### config.mk
export PLATFORM = ihp-sg13g2
export DESIGN_NAME = rf_write_scheduler_flat
export DESIGN_NICKNAME = d
export VERILOG_FILES = /design/src/rtl/regfile_pkg.sv /design/src/rtl/rf_write_scheduler_if.sv /design/src/rtl/rr_arbiter2.sv /design/src/rtl/rf_write_scheduler.sv /design/src/flat_wrapper.sv
export SDC_FILE = /design/constraint.sdc
export NUM_CORES = 1
export LEC_CHECK = 0
export BUFFER_PORTS_ARGS = -buffer_cell sg13g2_buf_4
export CAP_MARGIN = 20
export CORE_MARGIN = 22
export CORE_UTILIZATION = 48
export CTS_CLUSTER_SIZE = 6
export DETAILED_ROUTE_END_ITERATION = 8
export PLACE_DENSITY = 0.91
export SLEW_MARGIN = 30
export SYNTH_ARGS = -nofsm -noshare
export SYNTH_HDL_FRONTEND = slang
export SYNTH_SLANG_ARGS = --single-unit
### constraint.sdc
create_clock -name i_clk -period 1.6 [get_ports i_clk]
set_input_delay 0.32 -clock i_clk [delete_from_list [all_inputs] [get_ports i_clk]]
set_output_delay 0.32 -clock i_clk [all_outputs]
set_load 0.05 [all_outputs]
### src/rtl/regfile_pkg.sv
// rtl/regfile_pkg.sv - shared constants and state encoding for the register-file write scheduler
package regfile_pkg;

    localparam int ADDR_W   = 5;
    localparam int DATA_W   = 32;
    localparam int NUM_REGS = 32;

    localparam logic [DATA_W-1:0] CLEAR_VALUE = 32'h0000_0000;

    // Last register index touched by the bulk clear; register 0 is never written
    localparam logic [ADDR_W-1:0] CLEAR_LAST_IDX = ADDR_W'(NUM_REGS - 1);

    typedef enum logic {
        ST_ARB   = 1'b0,
        ST_CLEAR = 1'b1
    } sched_state_t;

endpackage

### src/rtl/rf_write_scheduler_if.sv
// rtl/rf_write_scheduler_if.sv - writeback request handshakes and register-file write port bundle
interface rf_write_scheduler_if;
    import regfile_pkg::*;

    logic              req0_valid;
    logic [ADDR_W-1:0] req0_reg;
    logic [DATA_W-1:0] req0_data;
    logic              req0_ready;

    logic              req1_valid;
    logic [ADDR_W-1:0] req1_reg;
    logic [DATA_W-1:0] req1_data;
    logic              req1_ready;

    logic              rf_reg_write;
    logic [ADDR_W-1:0] rf_write_register;
    logic [DATA_W-1:0] rf_write_data;

    // Writeback side: drives requests, observes readies and the register-file port
    modport master (
        output req0_valid, req0_reg, req0_data,
        input  req0_ready,
        output req1_valid, req1_reg, req1_data,
        input  req1_ready,
        input  rf_reg_write, rf_write_register, rf_write_data
    );

    // Scheduler side
    modport slave (
        input  req0_valid, req0_reg, req0_data,
        output req0_ready,
        input  req1_valid, req1_reg, req1_data,
        output req1_ready,
        output rf_reg_write, rf_write_register, rf_write_data
    );

endinterface

### src/rtl/rr_arbiter2.sv
// rtl/rr_arbiter2.sv - two-way round-robin grant, purely combinational
module rr_arbiter2 (
    input  logic       i_valid0,
    input  logic       i_valid1,
    input  logic       i_enable,
    input  logic       i_last_grant,
    output logic [1:0] o_grant
);

    // A lone requester always wins; on a conflict the one not granted last time wins
    always_comb begin
        o_grant = 2'b00;
        if (i_enable) begin
            if (i_valid0 && (!i_valid1 || i_last_grant)) begin
                o_grant = 2'b01;
            end else if (i_valid1) begin
                o_grant = 2'b10;
            end
        end
    end

endmodule

### src/rtl/rf_write_scheduler.sv
// rtl/rf_write_scheduler.sv - shares the register-file write port between ALU and load writeback, plus bulk clear
module rf_write_scheduler
    import regfile_pkg::*;
(
    input  logic                 i_clk,
    input  logic                 i_rst_n,
    input  logic                 i_clear_start,
    output logic                 o_clear_busy,
    output logic                 o_last_grant,
    rf_write_scheduler_if.slave  bus
);

    sched_state_t      r_state;
    logic [ADDR_W-1:0] r_idx;
    logic              r_clear_busy;
    logic              r_last_grant;
    logic              r_rf_reg_write;
    logic [ADDR_W-1:0] r_rf_write_register;
    logic [DATA_W-1:0] r_rf_write_data;

    logic              w_arb_enable;
    logic [1:0]        w_grant;

    // A clear request takes the cycle it arrives in, so no writeback is accepted then
    assign w_arb_enable = (r_state == ST_ARB) && !i_clear_start;

    rr_arbiter2 u_arb (
        .i_valid0     (bus.req0_valid),
        .i_valid1     (bus.req1_valid),
        .i_enable     (w_arb_enable),
        .i_last_grant (r_last_grant),
        .o_grant      (w_grant)
    );

    assign bus.req0_ready        = w_grant[0];
    assign bus.req1_ready        = w_grant[1];
    assign bus.rf_reg_write      = r_rf_reg_write;
    assign bus.rf_write_register = r_rf_write_register;
    assign bus.rf_write_data     = r_rf_write_data;
    assign o_clear_busy          = r_clear_busy;
    assign o_last_grant          = r_last_grant;

    // FSM: arbitration or clear walk, with registered register-file outputs
    always_ff @(posedge i_clk or negedge i_rst_n) begin
        if (!i_rst_n) begin
            r_state             <= ST_ARB;
            r_idx               <= '0;
            r_clear_busy        <= 1'b0;
            r_last_grant        <= 1'b1;
            r_rf_reg_write      <= 1'b0;
            r_rf_write_register <= '0;
            r_rf_write_data     <= '0;
        end else begin
            case (r_state)
                ST_ARB: begin
                    r_rf_reg_write <= 1'b0;
                    if (i_clear_start) begin
                        r_state      <= ST_CLEAR;
                        r_idx        <= ADDR_W'(1);
                        r_clear_busy <= 1'b1;
                    end else if (w_grant[0]) begin
                        r_last_grant <= 1'b0;
                        // Writes to register 0 are accepted but never reach the file
                        if (bus.req0_reg != '0) begin
                            r_rf_reg_write      <= 1'b1;
                            r_rf_write_register <= bus.req0_reg;
                            r_rf_write_data     <= bus.req0_data;
                        end
                    end else if (w_grant[1]) begin
                        r_last_grant <= 1'b1;
                        if (bus.req1_reg != '0) begin
                            r_rf_reg_write      <= 1'b1;
                            r_rf_write_register <= bus.req1_reg;
                            r_rf_write_data     <= bus.req1_data;
                        end
                    end
                end
                ST_CLEAR: begin
                    r_rf_reg_write      <= 1'b1;
                    r_rf_write_register <= r_idx;
                    r_rf_write_data     <= CLEAR_VALUE;
                    if (r_idx == CLEAR_LAST_IDX) begin
                        r_state      <= ST_ARB;
                        r_clear_busy <= 1'b0;
                    end else begin
                        r_idx <= r_idx + ADDR_W'(1);
                    end
                end
                default: begin
                    r_state <= ST_ARB;
                end
            endcase
        end
    end

endmodule

### src/flat_wrapper.sv
// flat-port wrapper written by rule: the top's interface ports become plain ports
module rf_write_scheduler_flat import regfile_pkg::*;
  (i_clk, i_rst_n, i_clear_start, o_clear_busy, o_last_grant, bus_req0_valid, bus_req0_reg, bus_req0_data, bus_req0_ready, bus_req1_valid, bus_req1_reg, bus_req1_data, bus_req1_ready, bus_rf_reg_write, bus_rf_write_register, bus_rf_write_data);
  rf_write_scheduler_if bus_i ();
  input  logic i_clk;
  input  logic i_rst_n;
  input  logic i_clear_start;
  output logic o_clear_busy;
  output logic o_last_grant;
  input wire logic [$bits(bus_i.req0_valid)-1:0] bus_req0_valid;
  input wire logic [$bits(bus_i.req0_reg)-1:0] bus_req0_reg;
  input wire logic [$bits(bus_i.req0_data)-1:0] bus_req0_data;
  output wire logic [$bits(bus_i.req0_ready)-1:0] bus_req0_ready;
  input wire logic [$bits(bus_i.req1_valid)-1:0] bus_req1_valid;
  input wire logic [$bits(bus_i.req1_reg)-1:0] bus_req1_reg;
  input wire logic [$bits(bus_i.req1_data)-1:0] bus_req1_data;
  output wire logic [$bits(bus_i.req1_ready)-1:0] bus_req1_ready;
  output wire logic [$bits(bus_i.rf_reg_write)-1:0] bus_rf_reg_write;
  output wire logic [$bits(bus_i.rf_write_register)-1:0] bus_rf_write_register;
  output wire logic [$bits(bus_i.rf_write_data)-1:0] bus_rf_write_data;
  assign bus_i.req0_valid = bus_req0_valid;
  assign bus_i.req0_reg = bus_req0_reg;
  assign bus_i.req0_data = bus_req0_data;
  assign bus_req0_ready = bus_i.req0_ready;
  assign bus_i.req1_valid = bus_req1_valid;
  assign bus_i.req1_reg = bus_req1_reg;
  assign bus_i.req1_data = bus_req1_data;
  assign bus_req1_ready = bus_i.req1_ready;
  assign bus_rf_reg_write = bus_i.rf_reg_write;
  assign bus_rf_write_register = bus_i.rf_write_register;
  assign bus_rf_write_data = bus_i.rf_write_data;
  rf_write_scheduler u_core (.i_clk(i_clk), .i_rst_n(i_rst_n), .i_clear_start(i_clear_start), .o_clear_busy(o_clear_busy), .o_last_grant(o_last_grant), .bus(bus_i));
endmodule
# == Yosys cells after proc, flatten, opt, wreduce, memory -nomap -nowiden ==
# Index checks and enable logic that the tools add are counted.
# totals
word_cells,62
ff_bits,46
input_bits,79
# op_classes
n_eq_ne,8
bitwise_logic,2
n_addsub,1
n_mux,32
n_reduce_logical,12
# ops
op,n
$mux 32,5
$pmux 32 s2,1
$mux 5,7
$pmux 5 s2,2
$mux 1,11
$reduce_bool 5->1,2
$ne 3x3->1 const B,3
$ne 2x2->1 const B,4
$mux 2,3
$pmux 1 s2,3
$add 5x1->5 const B,1
$eq 5x5->1 const B,1
$reduce_and 2->1,2
$reduce_and 4->1,1
$reduce_and 3->1,1
$logic_and 1x1->1,2
$logic_not 1->1,2
$not 1->1,2
$reduce_bool 2->1,1
$logic_or 1x1->1,1

# == Longest topological paths before layout ==
# Gate-level depths: netlist (run 1).
# logic_depth
depth_word,9
mapped_depth,10
depth_no_buf,6

# == By module ==
# A second synthesis (run 1) with hierarchy kept.
# unflattened
hier_cells,301
hier_area_um2,4695.6
# by_module_without_submodules
mod,area_per_inst_um2,n_inst,cells_per_inst,seq_area_each_um2
rf_write_scheduler,4639.3,1,296,2253.5
rr_arbiter2,56.2,1,5,0.0

# == Least setup slack after synthesis (run 1) ==
# OpenSTA, ideal clock, no wires.
# synth_timing
kind,input to register
start,in i_clear_start
end,reg u_core.r_rf_write_register[3] (netlist: u_core.bus.rf_write_register[3])
setup_slack_ps,306
n_path_buf,2
stages,7
setup_ps,118
t_arrival_ps,1176
path_cell_list,nor2_2 -> and3_1 -> a221oi_1 -> buf_4 -> buf_8 -> a221oi_1 -> a21o_1
# synth_via
word_cells_on_any_way,11
classes_between,eq/ne (4); mux (4); reduce/logical (3)
# synth_rtl
element,line,text
start: declaration,flat_wrapper.sv:7,input logic i_clear_start;
$logic_not 1->1,rf_write_scheduler.sv:25,assign w_arb_enable = (r_state == ST_ARB) && !i_clear_start;
$logic_and 1x1->1,rf_write_scheduler.sv:25,
$mux 2,rr_arbiter2.sv:13,if (i_enable) begin
via bus_req1_ready,flat_wrapper.sv:17,output wire logic [$bits(bus_i.req1_ready)-1:0] bus_req1_ready;
$ne 3x3->1 (no line),-,
$reduce_and 4->1 (no line),-,
end signal: assignment,rf_write_scheduler.sv:66,r_rf_write_register <= bus.req0_reg;
end signal: assignment,rf_write_scheduler.sv:73,r_rf_write_register <= bus.req1_reg;
end signal: assignment,rf_write_scheduler.sv:80,r_rf_write_register <= r_idx;
end: declaration,rf_write_scheduler.sv:18,logic [ADDR_W-1:0] r_rf_write_register;
# The timed path passes the listed nets, and every way through them passes these cells. The select of a mux whose other input is x is not followed.
# A chain may end at the register's enable or synchronous reset.

# == Worst setup path after layout (run 1) ==
# layout_timing
start,reg u_core.r_state
end,out bus_req0_ready
# layout_via
elab_chain_cells,3
# layout_rtl
element,line,text
start: declaration,rf_write_scheduler.sv:13,sched_state_t r_state;
start signal: assignment,rf_write_scheduler.sv:46,r_state <= ST_ARB;
start signal: assignment,rf_write_scheduler.sv:58,r_state <= ST_CLEAR;
start signal: assignment,rf_write_scheduler.sv:83,r_state <= ST_ARB;
$not 1->1 (no line),-,
$logic_and 1x1->1,rf_write_scheduler.sv:25,
$mux 2,rr_arbiter2.sv:13,
end: declaration,flat_wrapper.sv:13,output wire logic [$bits(bus_i.req0_ready)-1:0] bus_req0_ready;
# Every way passes these cells.

==> impl_metrics.csv, run 1 <==
group,metric,value,unit
route,remaining_drc_errors,0,
synth,syn_area,4300,µm²
clock_tree,numClockSinks,46,
synth,synth-compound-area-share,0.193,
global_routing,grt_usage,0.0841,
synth,yosys.cell_count.top_type,"dfrbpq_1",
synth,synth.area.mux_share,0.00422,
pwr,peakVddDrop,0.00622,V
global_routing,grt_overflow,0,
finish,n_fill_cell,394,
synth,post_synth_num_cell_types,26,
timing,fmax,677,MHz
floorplanning,core,8580,µm²
place,dp_hpwl,10.0,mm
floorplanning,initial_utilization,0.501,
clock_tree,htreeDepth,3,
floorplanning,n_tap_cell,0,
global_routing,antenna_found_initial,0,
clock_tree,clock_path_buffers,2,
finish,n_antenna_cell,0,
synth,synth_largest_area_cell,"dfrbpq_1",
timing,setup_violations,0,
finish,final_util,0.738,
worst_hold_path,min_path_type,"in -> async",
finish,layout-drive-gt1-share,0.341,
synth,synth_area_per_cell,16.5,µm²
timing,final.min_clock_period,1480,ps
setup_path,worstSetupPathType,"reg -> out",
setup_path,arrival,1160,ps
synth,synth_cells,261,
setup_path,crit_path_frequent_cell,"buf_4",
timing,hold_viol,0,
setup_path,startpoint,"u_core.r_state",
synth,ys_ff_latch,46,
pwr,leakagePower,0.193,µW
timing,fin_hold_ws,275,ps
synth,synth_top_area_share,0.524,
synth,yosys_most_used_dff,"dfrbpq_1",
setup_path,critPathLaunchType,"register",
floorplanning,boundaryPins,121,
setup_path,r2r_slack,260,ps
floorplanning,row_count,24,
pwr,powerDensity,701,nW/µm²
synth,synth-simple-area-share,0.206,
global_routing,metal3_usage,0.113,
route,num_vias,2388,
setup_path,critPathMaxStageDelay,190,ps
route,ant_nets,0,
clock_tree,root_buffer,"buf_4",
setup_path,required,1280,ps
setup_path,end_kind,"output port",
finish,nets,492,
run_status,status,"finished, final reports clean",
setup_path,path_cells,"nor2_2 -> nand3_1 -> buf_4 -> inv_2 -> buf_1 -> buf_4",
synth,synth_seq_area_share,0.524,
global_routing,gr-max-usage-layer,"Metal2",
route,dr.pass1.iters,4,
clock_tree,cts.repair.resized,0,
synth,synth_nets,340,
place,gp_congestion,0.579,
route,routed_wirelength,11.7,mm
clock_tree,ctsHoldBuffers,0,
timing,period_share,0.924,
floorplanning,die_y,139,µm
setup_path,worstSetupEndpoint,"bus_req0_ready",
global_routing,grt_pass1_wl,17.6,mm
clock_tree,numCtsBuffers,9,
finish,area_delta_synth_final,47.2,%
timing,finalMaxSlewViolations,0,
route,vias_per_cell,5.78,
global_routing,grt_pass1_vias,2398,
setup_path,timing.rr.start,"u_core.r_state",
global_routing,grt_max_degree,9,
route,wl_per_cell,28.4,µm
route,first_iter_violations,165,
global_routing,use_metal4,0.00339,
global_routing,grt.metal2_usage,0.236,
timing,worst_slack,122,ps
setup_path,crit_path_max_fanout,7,
setup_path,worstReg2RegEnd,"u_core.bus.rf_write_data[1]",
place,preCtsSetupSlack,24.9,ps
synth,synth_xor_area_frac,0.00675,
clock_tree,clkTransAtPathRegs,50,ps
place,numPortBuffers,120,
clock_tree,cts_setup_buffers,0,
run,maxCapViolCount,0,
setup_path,slowest_stage,"dfrbpq_1",
synth,synth_area_leaders,"dfrbpq_1 (52%), and3_1 (9.7%), a21oi_1 (8.6%)",
timing,maxSlewHeadroom,0.903,
clock_tree,cts_tree,"done",
synth,synth_comb_area_leader,"simple AND/OR/NAND/NOR gates",
synth,yosys-top-cells-count,"dfrbpq_1 (46), a21oi_1 (41), nand2_1 (38), and3_1 (33), o21ai_1 (32)",
synth,yosys_warnings,1,
setup_path,reg2reg_depth,10,
timing,tightest_slew,243,ps
timing,clock_skew,7.54,ps
floorplanning,dieArea,19200,µm²
floorplanning,die_w,139,µm
clock_tree,insertion_delay,230,ps
timing,drv_fanout,0,
how the worst min path moves through the flow:
stage / from / endpoint
detailed placement: u_core.bus.rf_write_data[17] / u_core.bus.rf_write_data[17]
global placement: u_core.bus.rf_write_data[6] / u_core.bus.rf_write_data[6]
CTS: bus_req0_valid / u_core.o_last_grant
finish: i_rst_n / u_core.bus.rf_write_register[0]
global route: i_rst_n / u_core.bus.rf_write_register[4]
floorplan: u_core.r_idx[4] / u_core.r_idx[4]
cell usage in the layout, fill, tap and decap left out:
master and count:
dfrbpq_1 46, or2_1 1, nand2_1 38, a22oi_1 4
nand2b_1 4, inv_2 1, buf_1 32, nand3_1 4
nor2_2 1, a21oi_1 41, o21ai_1 32, xnor2_1 1
nor2_1 5, inv_1 14, mux2_1 1, nor2b_1 1
nand4_1 2, buf_8 2, a21o_1 3, a221oi_1 6
nor3_1 1, xor2_1 1, and3_1 33, buf_4 130
nor4_1 2, buf_2 7
per-stage QoR:
step / TNS (ps) / total power [µW] / cell area, µm² / cells
final: 0 / 4430 / 6330 / 413
after detailed placement: 0 / 4020 / 6170 / 401
after floorplan: 0 / 3290 / 4300 / 261
after global placement: 0 / 3950 / 6170 / 401
after global routing: -17.4 / 4650 / 6330 / 413
after CTS: 0 / 4470 / 6320 / 412
area by class of cell:
| class | count | area (µm²) | share of cell area |
|---|---|---|---|
| clock buffers | 9 | 131 | 0.0206 |
| flip-flops and latches | 46 | 2250 | 0.356 |
| inverters | 13 | 72.6 | 0.0115 |
| clock inverters | 2 | 10.9 | 0.00172 |
| repair buffers | 162 | 2100 | 0.332 |
| multi-input cells | 181 | 1760 | 0.279 |
report_power, final:
part	internal (µW)	switching (µW)	total [µW]
logic	717	1030	1750
registers	2060	169	2230
clock network	210	241	451
state kept, by name (all words and copies together) (netlist names):
register / count
u_core.bus.rf_reg_write: 1
u_core.bus.rf_write_data: 32
u_core.o_clear_busy: 1
u_core.bus.rf_write_register: 5
u_core.o_last_grant: 1
u_core.r_state: 1
u_core.r_idx: 5
cells by family after synthesis:
kind of cell	after synthesis
AO/OA/AOI/OAI	86
flip-flops	46
AND/OR/NAND/NOR	92
multiplexers	1
XOR/XNOR	2
buffers and inverters	34
per-layer routing:
metal   vias to the layer above  wire length (µm)
Metal1                     1258                 -
Metal2                     1050              6550
Metal3                       78              4610
Metal4                        2               548
Metal5                        -                30
worst max-delay path, delay by kind of cell, from the launching register on:
family	cells	cell delay (ps)
simple gates	2	210
buf+inv	4	520
flops	1	190
(Power assumes the default switching activity.)
==> run 2: changes to the inputs <==
--- a/config.mk
+++ b/config.mk
@@ -8,10 +8,10 @@
 export BUFFER_PORTS_ARGS = -buffer_cell sg13g2_buf_4
 export CAP_MARGIN = 20
 export CORE_MARGIN = 22
-export CORE_UTILIZATION = 48
+export CORE_UTILIZATION = 40
 export CTS_CLUSTER_SIZE = 6
 export DETAILED_ROUTE_END_ITERATION = 8
-export PLACE_DENSITY = 0.91
+export PLACE_DENSITY = 0.79
 export SLEW_MARGIN = 30
 export SYNTH_ARGS = -nofsm -noshare
 export SYNTH_HDL_FRONTEND = slang
==> run 2 against run 1 <==
Compared with the run above:
- setup slack got worse by 38 ps
- power is 2.0% higher
- clock power hardly changed
- sequential power barely moved
- first-iteration DRC count decreased by 43%
- global-route usage is 1.0 points lower
- critical path depth rose by 3
- combinational power rose by 5%
- critical path type is now reg -> reg
==> impl_metrics.csv, run 2 (same netlist as run 1, synthesis figures left out) <==
group,metric,value,unit
run_status,status,"finished, final reports clean",
timing,tightest_slew,380,ps
setup_path,critPathLaunchType,"register",
clock_tree,root_buffer,"buf_4",
route,num_vias,2306,
finish,final_common_cell,"buf_4",
route,ant_nets,0,
place,numPortBuffers,120,
floorplanning,dieArea,21800,µm²
global_routing,antenna_found_initial,0,
timing,clock_skew,6.61,ps
floorplanning,initial_utilization,0.408,
finish,layout_common_cells,"buf_4 (129), dfrbpq_1 (46), a21oi_1 (41)",
timing,drv_fanout,0,
timing,final.min_clock_period,1520,ps
finish,largest_reg_flops,32,
pwr,powerDensity,704,nW/µm²
global_routing,grt_overflow,0,
global_routing,grt_pass1_vias,2484,
global_routing,use_metal4,0.00385,
pwr,peakVddDrop,0.00480,V
finish,area_delta_synth_final,49.3,%
place,dp_hpwl,9.98,mm
setup_path,worstSetupPathType,"reg -> reg",
timing,maxSlewHeadroom,0.849,
route,remaining_drc_errors,0,
place,preCtsSetupSlack,-114,ps
route,routed_wirelength,11.7,mm
clock_tree,clock_path_buffers,2,
floorplanning,die_w,148,µm
setup_path,worstReg2RegEnd,"u_core.bus.rf_write_data[7]",
global_routing,gr-max-usage-layer,"Metal2",
setup_path,end_kind,"register",
route,first_iter_violations,94,
clock_tree,insertion_delay,230,ps
global_routing,grt_max_degree,9,
timing,hold_viol,0,
clock_tree,numClockSinks,46,
clock_tree,clkTransAtPathRegs,50,ps
pwr,p_total,4520,µW
clock_tree,cts_tree,"done",
timing,rsz0062_at_grt,"no",
route,dr.pass1.iters,4,
place,gp_congestion,0.548,
setup_path,required,1690,ps
setup_path,crit_path_max_fanout,6,
pwr,leakagePower,0.306,µW
route,vias_per_cell,5.52,
floorplanning,core,10500,µm²
setup_path,arrival,1600,ps
floorplanning,n_tap_cell,0,
finish,layout-drive-gt1-share,0.344,
floorplanning,die_y,148,µm
global_routing,metal3_usage,0.112,
clock_tree,htreeDepth,3,
timing,setup_violations,0,
setup_path,reg2reg_depth,9,
floorplanning,row_count,27,
setup_path,r2r_slack,80,ps
setup_path,timing.rr.start,"u_core.r_state",
timing,finalMaxSlewViolations,0,
global_routing,grt_pass1_wl,17.6,mm
worst_hold_path,min_path_type,"in -> async",
clock_tree,numCtsBuffers,9,
timing,worst_slack,84.3,ps
finish,n_antenna_cell,0,
timing,period_share,0.947,
global_routing,grt.metal2_usage,0.191,
finish,nets,497,
route,wl_per_cell,28.1,µm
setup_path,startpoint,"u_core.r_state",
global_routing,grt_usage,0.0741,
finish,final_util,0.610,
timing,fmax,660,MHz
timing,finalSetupTns,0,ps
run,maxCapViolCount,0,
floorplanning,boundaryPins,121,
run 2: cell count changes in the layout (fill, tap and decap cells not counted), sizes merged:
cell / previous run / this run
buf: 171 / 176
run 2: layer usage:
metal / up-vias / routed length [µm] / share of wire
Metal1: 1262 / - / -
Metal2: 1010 / 6380 / 0.54
Metal3: 34 / 5110 / 0.43
Metal4: 0 / 259 / 0.022
Metal5: - / 0 / 0
run 2: worst max-delay path by stage:
stage                                                  to  slack, ps
final                         u_core.bus.rf_write_data[7]         80
after global routing          u_core.bus.rf_write_data[7]          3
after CTS                                  bus_req0_ready         70
after detailed placement     u_core.bus.rf_write_data[11]       -110
after global placement       u_core.bus.rf_write_data[24]        110
after floorplan           u_core.bus.rf_write_register[3]        310
run 2: final cells by class:
class	count	area [µm²]
Fill cell	568	4110
Sequential cell	46	2250
Timing Repair Buffer	167	2190
Multi-Input combinational cell	181	1760
Clock buffer	9	131
Inverter	13	72.6
Clock inverter	2	10.9
run 2: through the flow:
step           instances  hold WS [ps]  cell area (µm²)
2_1_floorplan        261           287             4300
3_3_place_gp         405           274             6270
3_5_place_dp         407           280             6280
4_1_cts              418           273             6420
5_1_grt              418           263             6420
6_report             418           283             6420
run 2: what timing repair did:
action                     in CTS  in global routing
hold endpoints to repair        0                  0
setup endpoints to repair       0                  1
setup buffers                   0                  0
hold buffers                    0                  0
resized for setup               0                  1
run 2: power breakdown:
part	total [µW]	internal, µW	switching, µW
clock network	453	210	242
registers	2230	2060	163
logic	1840	783	1060
total	4520	3060	1460
run 2: critical path, cell delays in order (launching register included):
cell	delay, ps
dfrbpq_1	200
nor2_2	60
nand3_1	80
inv_2	60
a221oi_1	340
buf_8	160
buf_1	190
buf_1	140
nand2_1	70
o21ai_1	60
